**src/rtl/nrzi_destuff_decoder_if.sv**
```systemverilog
// Bus between the line sampler (master) and the NRZI de-stuffing decoder (slave).
// Carries the line-bit strobe, the packet sync, and the decoded bit/word/error outputs.
interface nrzi_destuff_decoder_if #(
   parameter int WIDTH = 8
);
   logic             din;
   logic             din_valid;
   logic             sync;
   logic             dout;
   logic             dout_valid;
   logic [WIDTH-1:0] word;
   logic             word_valid;
   logic             stuff_err;

   modport master (
      output din, din_valid, sync,
      input  dout, dout_valid, word, word_valid, stuff_err
   );

   modport slave (
      input  din, din_valid, sync,
      output dout, dout_valid, word, word_valid, stuff_err
   );
endinterface

```
**src/rtl/nrzi_destuff_decoder.sv**
```systemverilog
// Receive-side line decoder: NRZI decode, removal of stuffed zeros, and LSB-first
// packing into WIDTH-bit words. All outputs are registered one cycle after the strobe.
module nrzi_destuff_decoder #(
   parameter int   WIDTH      = 8,
   parameter int   STUFF_LEN  = 6,
   parameter logic IDLE_LEVEL = 1'b1
) (
   input  logic                      clk,
   input  logic                      rst_n,
   nrzi_destuff_decoder_if.slave     bus
);
   localparam int CW = $clog2(STUFF_LEN + 1);
   localparam int IW = $clog2(WIDTH);
   localparam logic [CW-1:0] STUFF_MAX = CW'(STUFF_LEN);
   localparam logic [IW-1:0] IDX_LAST  = IW'(WIDTH - 1);

   typedef enum logic [1:0] {
      ST_RUN   = 2'd0,
      ST_DROP  = 2'd1,
      ST_ERROR = 2'd2
   } state_t;

   state_t           state_q, state_d;
   logic             prev_line_q, prev_line_d;
   logic [CW-1:0]    ones_cnt_q, ones_cnt_d;
   logic [IW-1:0]    bit_idx_q, bit_idx_d;
   logic [WIDTH-1:0] shift_q, shift_d;
   logic [WIDTH-1:0] word_q, word_d;
   logic             word_valid_q, word_valid_d;
   logic             dout_q, dout_d;
   logic             dout_valid_q, dout_valid_d;
   logic             stuff_err_q, stuff_err_d;
   logic             dec_bit_s;
   logic             emit_s;

   assign dec_bit_s = ~(bus.din ^ prev_line_q);

   // Next-state: sync realign, NRZI decode, stuff-bit FSM and word assembly.
   always_comb begin
      state_d      = state_q;
      prev_line_d  = prev_line_q;
      ones_cnt_d   = ones_cnt_q;
      bit_idx_d    = bit_idx_q;
      shift_d      = shift_q;
      word_d       = word_q;
      dout_d       = dout_q;
      word_valid_d = 1'b0;
      dout_valid_d = 1'b0;
      stuff_err_d  = 1'b0;
      emit_s       = 1'b0;

      if (bus.sync) begin
         state_d     = ST_RUN;
         prev_line_d = IDLE_LEVEL;
         ones_cnt_d  = '0;
         bit_idx_d   = '0;
      end else if (bus.din_valid) begin
         prev_line_d = bus.din;
         case (state_q)
            ST_RUN: begin
               emit_s = 1'b1;
               if (dec_bit_s) begin
                  if ((ones_cnt_q + CW'(1)) == STUFF_MAX) begin
                     ones_cnt_d = '0;
                     state_d    = ST_DROP;
                  end else begin
                     ones_cnt_d = ones_cnt_q + CW'(1);
                  end
               end else begin
                  ones_cnt_d = '0;
               end
            end
            ST_DROP: begin
               if (dec_bit_s) begin
                  stuff_err_d = 1'b1;
                  state_d     = ST_ERROR;
               end else begin
                  state_d = ST_RUN;
               end
            end
            ST_ERROR: begin
               state_d = ST_ERROR;
            end
            default: begin
               state_d = ST_RUN;
            end
         endcase
      end else begin
         state_d = state_q;
      end

      // The word is published from the shift image including the bit just written.
      if (emit_s) begin
         dout_d             = dec_bit_s;
         dout_valid_d       = 1'b1;
         shift_d[bit_idx_q] = dec_bit_s;
         if (bit_idx_q == IDX_LAST) begin
            word_d       = shift_d;
            word_valid_d = 1'b1;
            bit_idx_d    = '0;
         end else begin
            bit_idx_d = bit_idx_q + IW'(1);
         end
      end else begin
         bit_idx_d = bit_idx_d;
      end
   end

   // State and output registers with asynchronous clear.
   always_ff @(posedge clk or negedge rst_n) begin
      if (!rst_n) begin
         state_q      <= ST_RUN;
         prev_line_q  <= IDLE_LEVEL;
         ones_cnt_q   <= '0;
         bit_idx_q    <= '0;
         shift_q      <= '0;
         word_q       <= '0;
         word_valid_q <= 1'b0;
         dout_q       <= 1'b0;
         dout_valid_q <= 1'b0;
         stuff_err_q  <= 1'b0;
      end else begin
         state_q      <= state_d;
         prev_line_q  <= prev_line_d;
         ones_cnt_q   <= ones_cnt_d;
         bit_idx_q    <= bit_idx_d;
         shift_q      <= shift_d;
         word_q       <= word_d;
         word_valid_q <= word_valid_d;
         dout_q       <= dout_d;
         dout_valid_q <= dout_valid_d;
         stuff_err_q  <= stuff_err_d;
      end
   end

   assign bus.dout       = dout_q;
   assign bus.dout_valid = dout_valid_q;
   assign bus.word       = word_q;
   assign bus.word_valid = word_valid_q;
   assign bus.stuff_err  = stuff_err_q;
endmodule

```
**src/flat_wrapper.sv**
```systemverilog
// flat-port wrapper written by rule: the top's interface ports become plain ports
module nrzi_destuff_decoder_flat 
#(
   parameter int   WIDTH      = 8,
   parameter int   STUFF_LEN  = 6,
   parameter logic IDLE_LEVEL = 1'b1
)
  (clk, rst_n, bus_din, bus_din_valid, bus_sync, bus_dout, bus_dout_valid, bus_word, bus_word_valid, bus_stuff_err);
  nrzi_destuff_decoder_if #(.WIDTH(WIDTH)) bus_i ();
  input  logic clk;
  input  logic rst_n;
  input wire logic [$bits(bus_i.din)-1:0] bus_din;
  input wire logic [$bits(bus_i.din_valid)-1:0] bus_din_valid;
  input wire logic [$bits(bus_i.sync)-1:0] bus_sync;
  output wire logic [$bits(bus_i.dout)-1:0] bus_dout;
  output wire logic [$bits(bus_i.dout_valid)-1:0] bus_dout_valid;
  output wire logic [$bits(bus_i.word)-1:0] bus_word;
  output wire logic [$bits(bus_i.word_valid)-1:0] bus_word_valid;
  output wire logic [$bits(bus_i.stuff_err)-1:0] bus_stuff_err;
  assign bus_i.din = bus_din;
  assign bus_i.din_valid = bus_din_valid;
  assign bus_i.sync = bus_sync;
  assign bus_dout = bus_i.dout;
  assign bus_dout_valid = bus_i.dout_valid;
  assign bus_word = bus_i.word;
  assign bus_word_valid = bus_i.word_valid;
  assign bus_stuff_err = bus_i.stuff_err;
  nrzi_destuff_decoder #(.WIDTH(WIDTH), .STUFF_LEN(STUFF_LEN), .IDLE_LEVEL(IDLE_LEVEL)) u_core (.clk(clk), .rst_n(rst_n), .bus(bus_i));
endmodule
```
**config.mk**
```make
export PLATFORM = ihp-sg13g2
export DESIGN_NAME = nrzi_destuff_decoder_flat
export DESIGN_NICKNAME = d
export VERILOG_FILES = /design/src/rtl/nrzi_destuff_decoder_if.sv /design/src/rtl/nrzi_destuff_decoder.sv /design/src/flat_wrapper.sv
export SDC_FILE = /design/constraint.sdc
export NUM_CORES = 1
export LEC_CHECK = 0
export BUFFER_PORTS_ARGS = -buffer_cell sg13g2_buf_4
export CORE_MARGIN = 24
export CORE_UTILIZATION = 50
export DETAILED_ROUTE_END_ITERATION = 12
export PLACE_DENSITY = 0.73
export SYNTH_ARGS = -nofsm -noshare
export SYNTH_HDL_FRONTEND = slang
export SYNTH_SLANG_ARGS = --single-unit
```
**constraint.sdc**
```tcl
create_clock -name clk -period 1.54 [get_ports clk]
set_input_delay 0.077 -clock clk [delete_from_list [all_inputs] [get_ports clk]]
set_output_delay 0.077 -clock clk [all_outputs]
set_load 0.02 [all_outputs]
```
==> results of run 1 <==
-- layout make-up --
cell class	count	area, sq um
fillers	210	1790
repair buffers	26	316
flip-flops and latches	28	1370
inverters	5	39.9
clock buffers	5	45.4
multi-input cells	66	786
-- where the power goes --
group	switching (mW)	internal (mW)
clock network	0.139	0.0655
registers	0.0217	1.05
logic	0.0538	0.0510
-- worst reg2reg max path: cells and delay by family (launching register included) --
family                 cells  stage delay (ns)
AND/OR/NAND/NOR            3             0.52
buffers and inverters      1             0.19
flip-flops                 1             0.23
multiplexers               1             0.20
-- worst max-delay path by stage --
stage / startpoint / end / slack, ns
2_1_floorplan: u_core.state_q[0] / u_core.bus.word[7] / 0.47
3_3_place_gp: u_core.state_q[0] / u_core.shift_q[0] / 0.32
3_5_place_dp: u_core.state_q[0] / u_core.bus.word[0] / 0.32
4_1_cts: u_core.state_q[0] / u_core.shift_q[0] / 0.30
5_1_grt: u_core.state_q[0] / u_core.shift_q[0] / 0.20
6_report: u_core.state_q[0] / u_core.shift_q[0] / 0.29
-- layout by cell type, fill, tap and decap left out, drive strengths merged --
| master | count |
|---|---|
| a21oi | 4 |
| a22oi | 1 |
| and2 | 2 |
| buf | 30 |
| dfrbpq | 28 |
| dlygate4sd3 | 1 |
| inv | 5 |
| mux2 | 15 |
| nand2 | 5 |
| nand2b | 3 |
| nand3 | 1 |
| nand4 | 4 |
| nor2 | 5 |
| nor2b | 3 |
| nor3 | 3 |
| nor4 | 9 |
| o21ai | 5 |
| or2 | 1 |
| or3 | 1 |
| xnor2 | 3 |
| xor2 | 1 |
-- metal layers --
metal	track usage (%)	vias to the layer above	share of wire (%)
Metal1	-	442	-
Metal5	0	-	0
Metal2	9.95	392	53
Metal4	0	0	4.1
Metal3	5.59	34	43
-- metrics by stage --
stage,cells,setup slack [ns]
after floorplan,105,0.474
after global placement,124,0.319
after detailed placement,124,0.319
after CTS,130,0.297
after global routing,130,0.204
final,130,0.292
-- sequential cells by signal (all words and copies together) (netlist names) --
name / flops
u_core.bus.word: 8
u_core.shift_q: 7
u_core.bit_idx_q: 3
u_core.ones_cnt_q: 3
u_core.state_q: 2
u_core.bus.dout: 1
u_core.bus.dout_valid: 1
u_core.bus.stuff_err: 1
u_core.bus.word_valid: 1
u_core.prev_line_q: 1
-- kinds of logic after synthesis --
kind of cell,after synthesis,share of synthesized area [%]
AND/OR/NAND/NOR,37,15.7
buffers and inverters,11,6.45
AO/OA/AOI/OAI,10,4.01
multiplexers,15,11.8
flip-flops,28,59.5
XOR/XNOR,4,2.52
==> summary.txt, run 1 <==
Setup path
  – Crit-path cells: nand2b_2, or3_1, buf_1, nor4_1, mux2_1
  – Crit path max fanout: 8
  – Reg2reg start: u_core.state_q[0]
  – Reg2reg end: u_core.shift_q[0]
  – FF-to-FF setup slack: 0.29 ns
  – R2r worst-path depth: 5
  – WP depth: 5
  – Req. time, crit path: 1.64 ns
  – Buffers & Inverters on Critical Path: 1
  – Slowest cell on the critical path: dfrbpq_1
  – Crit path arrival time: 1.35 ns
  – CP endpoint kind: flop
  – Crit-path max cell delay: 0.23 ns
  – Critical path class: flop to flop
  – Crit path max-delay family: simple AND/OR/NAND/NOR gates
  – Critical Path Start Type: flop

Flow run
  – Number of max-cap violations: 0

Power
  – Pwr Total: 1.38 mW
  – Static Leak: 129 nW
  – Pwr dens: 539 nW/um^2
  – Worst vdd ir: 4120 uV

STA
  – Final max-slew violation count: 0
  – RSZ-0062 raised after global routing: false
  – Fin crit share: 81.0%
  – Min Tclk post-route: 1.25 ns
  – Max_slew headroom: 91.0%
  – Maximum clock rate: 802 MHz
  – Min Hold Slack: 0.0651 ns
  – Actual slew at the worst max-slew pin: 0.226 ns
  – Final Hold Viols: 0
  – Max-fanout violation count: 0
  – Post-route setup TNS: 0 ns
  – Setup violators final: 0
  – Final Skew: 0.00903 ns

Floorplanning
  – IO Count: 17
  – Initial Utilization: 53.0%
  – Tap cells: 0
  – Die span in x: 116 um
  – Die height: 116 um
  – Site Rows: 17
  – Core area: 4350 sq um
  – Die ar.: 13,400 sq um

Synth
  – Synthesized cell area: 2310 sq um
  – Area contributors post-synth: dfrbpq_1, mux2_1, buf_8, nor4_1, o21ai_1
  – Post-Syn Nets: 110
  – Sequential area share after synthesis: 59.5%
  – Post-synth top area cell: dfrbpq_1
  – Distinct cells, synth: 24
  – Count leader, synth: dfrbpq_1
  – Synth cell count leaders: dfrbpq_1, mux2_1, nor4_1
  – Yosys reg bits: 28
  – Post-synth top area share: 59.5%
  – Cells after Synth: 105
  – Synth Area per Inst: 22.0 sq um
  – Ys Warns: 1
  – Most used DFF post-synth: dfrbpq_1

Placement
  – RePlAce Congestion: 0.489
  – Number of port buffers: 16
  – Placed cell area: 2500 sq um
  – Post-DP HPWL: 2550 um

CTS
  – Clk Latency, worst-skew pair: 0.21 ns
  – # Post-CTS Setup Buffers: 0
  – CTS tree: built
  – Number of H-tree levels: 2
  – Root buffer cell: buf_2
  – Sink Count: 28
  – Hold buffer count at CTS: 1
  – Cts repair resizes: 0
  – Clk slew on worst S/H paths: 0.08 ns
  – Total CTS buffers: 5
  – Clk buf depth: 2

Final layout
  – Nets: 137
  – Diode count: 0
  – Post-layout util: 58.8%
  – Share of cells above drive strength 1: 20.0%
  – Finished Cell Area: 2560 sq um
  – Area Overhead vs Synth: 10.9%

Route
  – Routed vias: 868
  – Routed wl Metal4: 137 um
  – WL final: 3360 um
  – Metal2 wire length: 1780 um
  – Drt wl/cell: 25.8 um
  – Routed Antenna Nets: 0
  – Initial DRC Count: 88
  – DRC Markers: 0
  – Routed wl Metal3: 1440 um
  – DR pass1 iterations: 4
  – Via/cell ratio: 6.68

Global route
  – Largest net degree at the start of global routing: 9
  – GR Overflow Total: 0
  – Antenna violations before repair: 0
  – Vias in the first global route: 890
  – Gr usage total: 3.75%
  – First-pass GRT wire length: 5520 um

Min path
  – Worst hold path class: input pin to asynchronous set/reset pin

Status
  – Status: finished clean
Power figures use the tool's default switching activity.
==> inputs of run 2 (changes only) <==
- PLACE_DENSITY: 0.73 -> 0.76
- clock period: 1.54 -> 1 ns (I/O delays scaled with it)
==> run 2 against run 1 <==
  * The run now ends with setup timing unresolved
  * First-iteration DRC count down 26%
  * Global-route usage up 0.059 points
  * Register-to-register slack lost 0.35 ns
  * Clock power rose by 76%
  * Die area is the same
  * Hold slack got worse by 0.030 ns
  * Via count is 4.3% higher
  * Sequential share of layout area shrank 3.6 points
  * Critical path depth up 1
  * Total power rose by 59%
  * Combinational power grew 73%
  * Non-clock buffer count increased by 12
  * Critical path type unchanged
  * Highest routed layer is now Metal5
==> summary.txt, run 2 (synthesis results as in run 1) <==
Floorplanning
  – Initial Utilization: 53.0%
  – Site Rows: 17
  – IO Count: 17
  – Die span in x: 116 um
  – Tap cells: 0
  – Core area: 4350 sq um
  – Die height: 116 um
  – Die ar.: 13,400 sq um

Final layout
  – Area Overhead vs Synth: 19.0%
  – Share of cells above drive strength 1: 22.1%
  – Largest register FFs: 8
  – Diode count: 0
  – Most common cell after layout, fill and taps aside: dfrbpq_1
  – Nets: 149
  – Leading cell types in the layout, fill and taps excluded: dfrbpq_1, buf_1, buf_4, mux2_1, buf_2

Route
  – DRC Markers: 0
  – Routed wl Metal4: 93 um
  – Initial DRC Count: 65
  – Routed Antenna Nets: 0
  – DR pass1 iterations: 4
  – Via/cell ratio: 6.24
  – Routed vias: 905
  – Metal2 wire length: 1960 um
  – Drt wl/cell: 25.1 um
  – WL final: 3640 um
  – Routed wl Metal3: 1580 um

CTS
  – Sink Count: 28
  – CTS tree: built
  – Root buffer cell: buf_2
  – Clk slew on worst S/H paths: 0.08 ns
  – Total CTS buffers: 5
  – Clk buf depth: 2
  – Clk Latency, worst-skew pair: 0.21 ns
  – Number of H-tree levels: 2

Placement
  – Number of port buffers: 16
  – RePlAce Congestion: 0.494
  – Pre-CTS setup slack: -0.0522 ns
  – Post-DP HPWL: 2640 um

Power
  – Static Leak: 119 nW
  – P_int: 1.83 mW
  – Sw frac: 16.1%
  – Sequential Power Share: 75.1%
  – Pwr dens: 797 nW/um^2
  – Clock share of power: 16.5%
  – Gate power share: 8.3%
  – Sw Pwr: 0.352 mW
  – Worst vdd ir: 9990 uV
  – Pwr Total: 2.19 mW

STA
  – RSZ-0062 raised after global routing: true
  – Min Tclk post-route: 1.06 ns
  – Maximum clock rate: 943 MHz
  – Final max-slew violation count: 0
  – Actual slew at the worst max-slew pin: 0.224 ns
  – Max_slew headroom: 91.1%
  – Fin crit share: 106%
  – Setup violators final: 15
  – Final WS setup: -0.0601 ns
  – Max-fanout violation count: 0
  – Final Hold Viols: 0
  – Final Skew: 0.00614 ns

Global route
  – Vias in the first global route: 916
  – Largest net degree at the start of global routing: 9
  – Gr usage total: 3.81%
  – Antenna violations before repair: 0
  – First-pass GRT wire length: 5720 um
  – GR Overflow Total: 0

Setup path
  – Crit path max fanout: 7
  – Crit path arrival time: 1.16 ns
  – Req. time, crit path: 1.10 ns
  – Critical path class: flop to flop
  – Critical Path Start Type: flop
  – CP endpoint kind: flop

Flow run
  – Number of max-cap violations: 0

Min path
  – Worst hold path class: input pin to asynchronous set/reset pin

Status
  – Failing checks: setup timing
  – Status: complete, but fails checks
[run 2: worst max-delay path: stages, from the launching register on]
cell	delay (ns)
dfrbpq_2	0.21
nand2b_2	0.10
or3_1	0.18
buf_8	0.12
inv_8	0.03
nand4_1	0.15
mux2_1	0.17
[run 2: what timing repair did]
action,4_1_cts,5_1_grt
hold buffers,2,0
cloned,0,0
gates resized for setup,1,3
setup buffers,0,1
setup endpoints to repair,9,16
hold endpoints to repair,2,0
[run 2: path summary, 6_finish.rpt]
kind                              startpoint            endpoint  slack [ns]  cells past startpoint
setup / recovery           u_core.state_q[0]   u_core.shift_q[3]       -0.06                      6
hold / removal                         rst_n  u_core.prev_line_q        0.04                      1
min in group clk               bus_din_valid  u_core.prev_line_q        0.04                      3
max in group asynchronous              rst_n  u_core.bus.word[1]        0.68                      2
setup reg to reg           u_core.state_q[0]   u_core.shift_q[3]       -0.06                      6
hold reg to reg              u_core.bus.dout     u_core.bus.dout        0.31                      2
[run 2: per-layer routing]
metal	GRT usage [%]	up-vias	part of all wire (%)
Metal3	5.95	22	43
Metal1	-	470	-
Metal5	0	-	0.16
Metal4	0.0684	3	2.6
Metal2	9.68	410	54
[run 2: cell type report]
cell class	instances	area [sq um]
Timing Repair Buffer	38	445
Clock buffer	8	67.1
Inverter	5	39.9
Multi-Input combinational cell	66	818
Fill cell	208	1610
Sequential cell	28	1370
[run 2: power by group through the flow]
| stage | logic [mW] | clock network (mW) | registers [mW] |
|---|---|---|---|
| after floorplan | 0.104 | 0 | 1.67 |
| after global placement | 0.165 | 0 | 1.67 |
| after detailed placement | 0.169 | 0 | 1.68 |
| after CTS | 0.176 | 0.375 | 1.64 |
| after global routing | 0.199 | 0.415 | 1.64 |
| final | 0.182 | 0.361 | 1.64 |
[run 2: per-stage QoR]
stage / instances / utilization (%) / hold WS [ns] / cell area [sq um] / setup TNS (ns)
after floorplan: 105 / - / 0.147 / 2310 / -0.462
after global placement: 134 / 59.7 / 0.208 / 2590 / -0.0544
after detailed placement: 134 / 59.7 / 0.206 / 2590 / -0.0816
after CTS: 144 / 62.2 / 0.0308 / 2710 / -0.244
after global routing: 145 / 63.1 / 0.0177 / 2740 / -1.18
final: 145 / 63.1 / 0.0350 / 2740 / -0.423
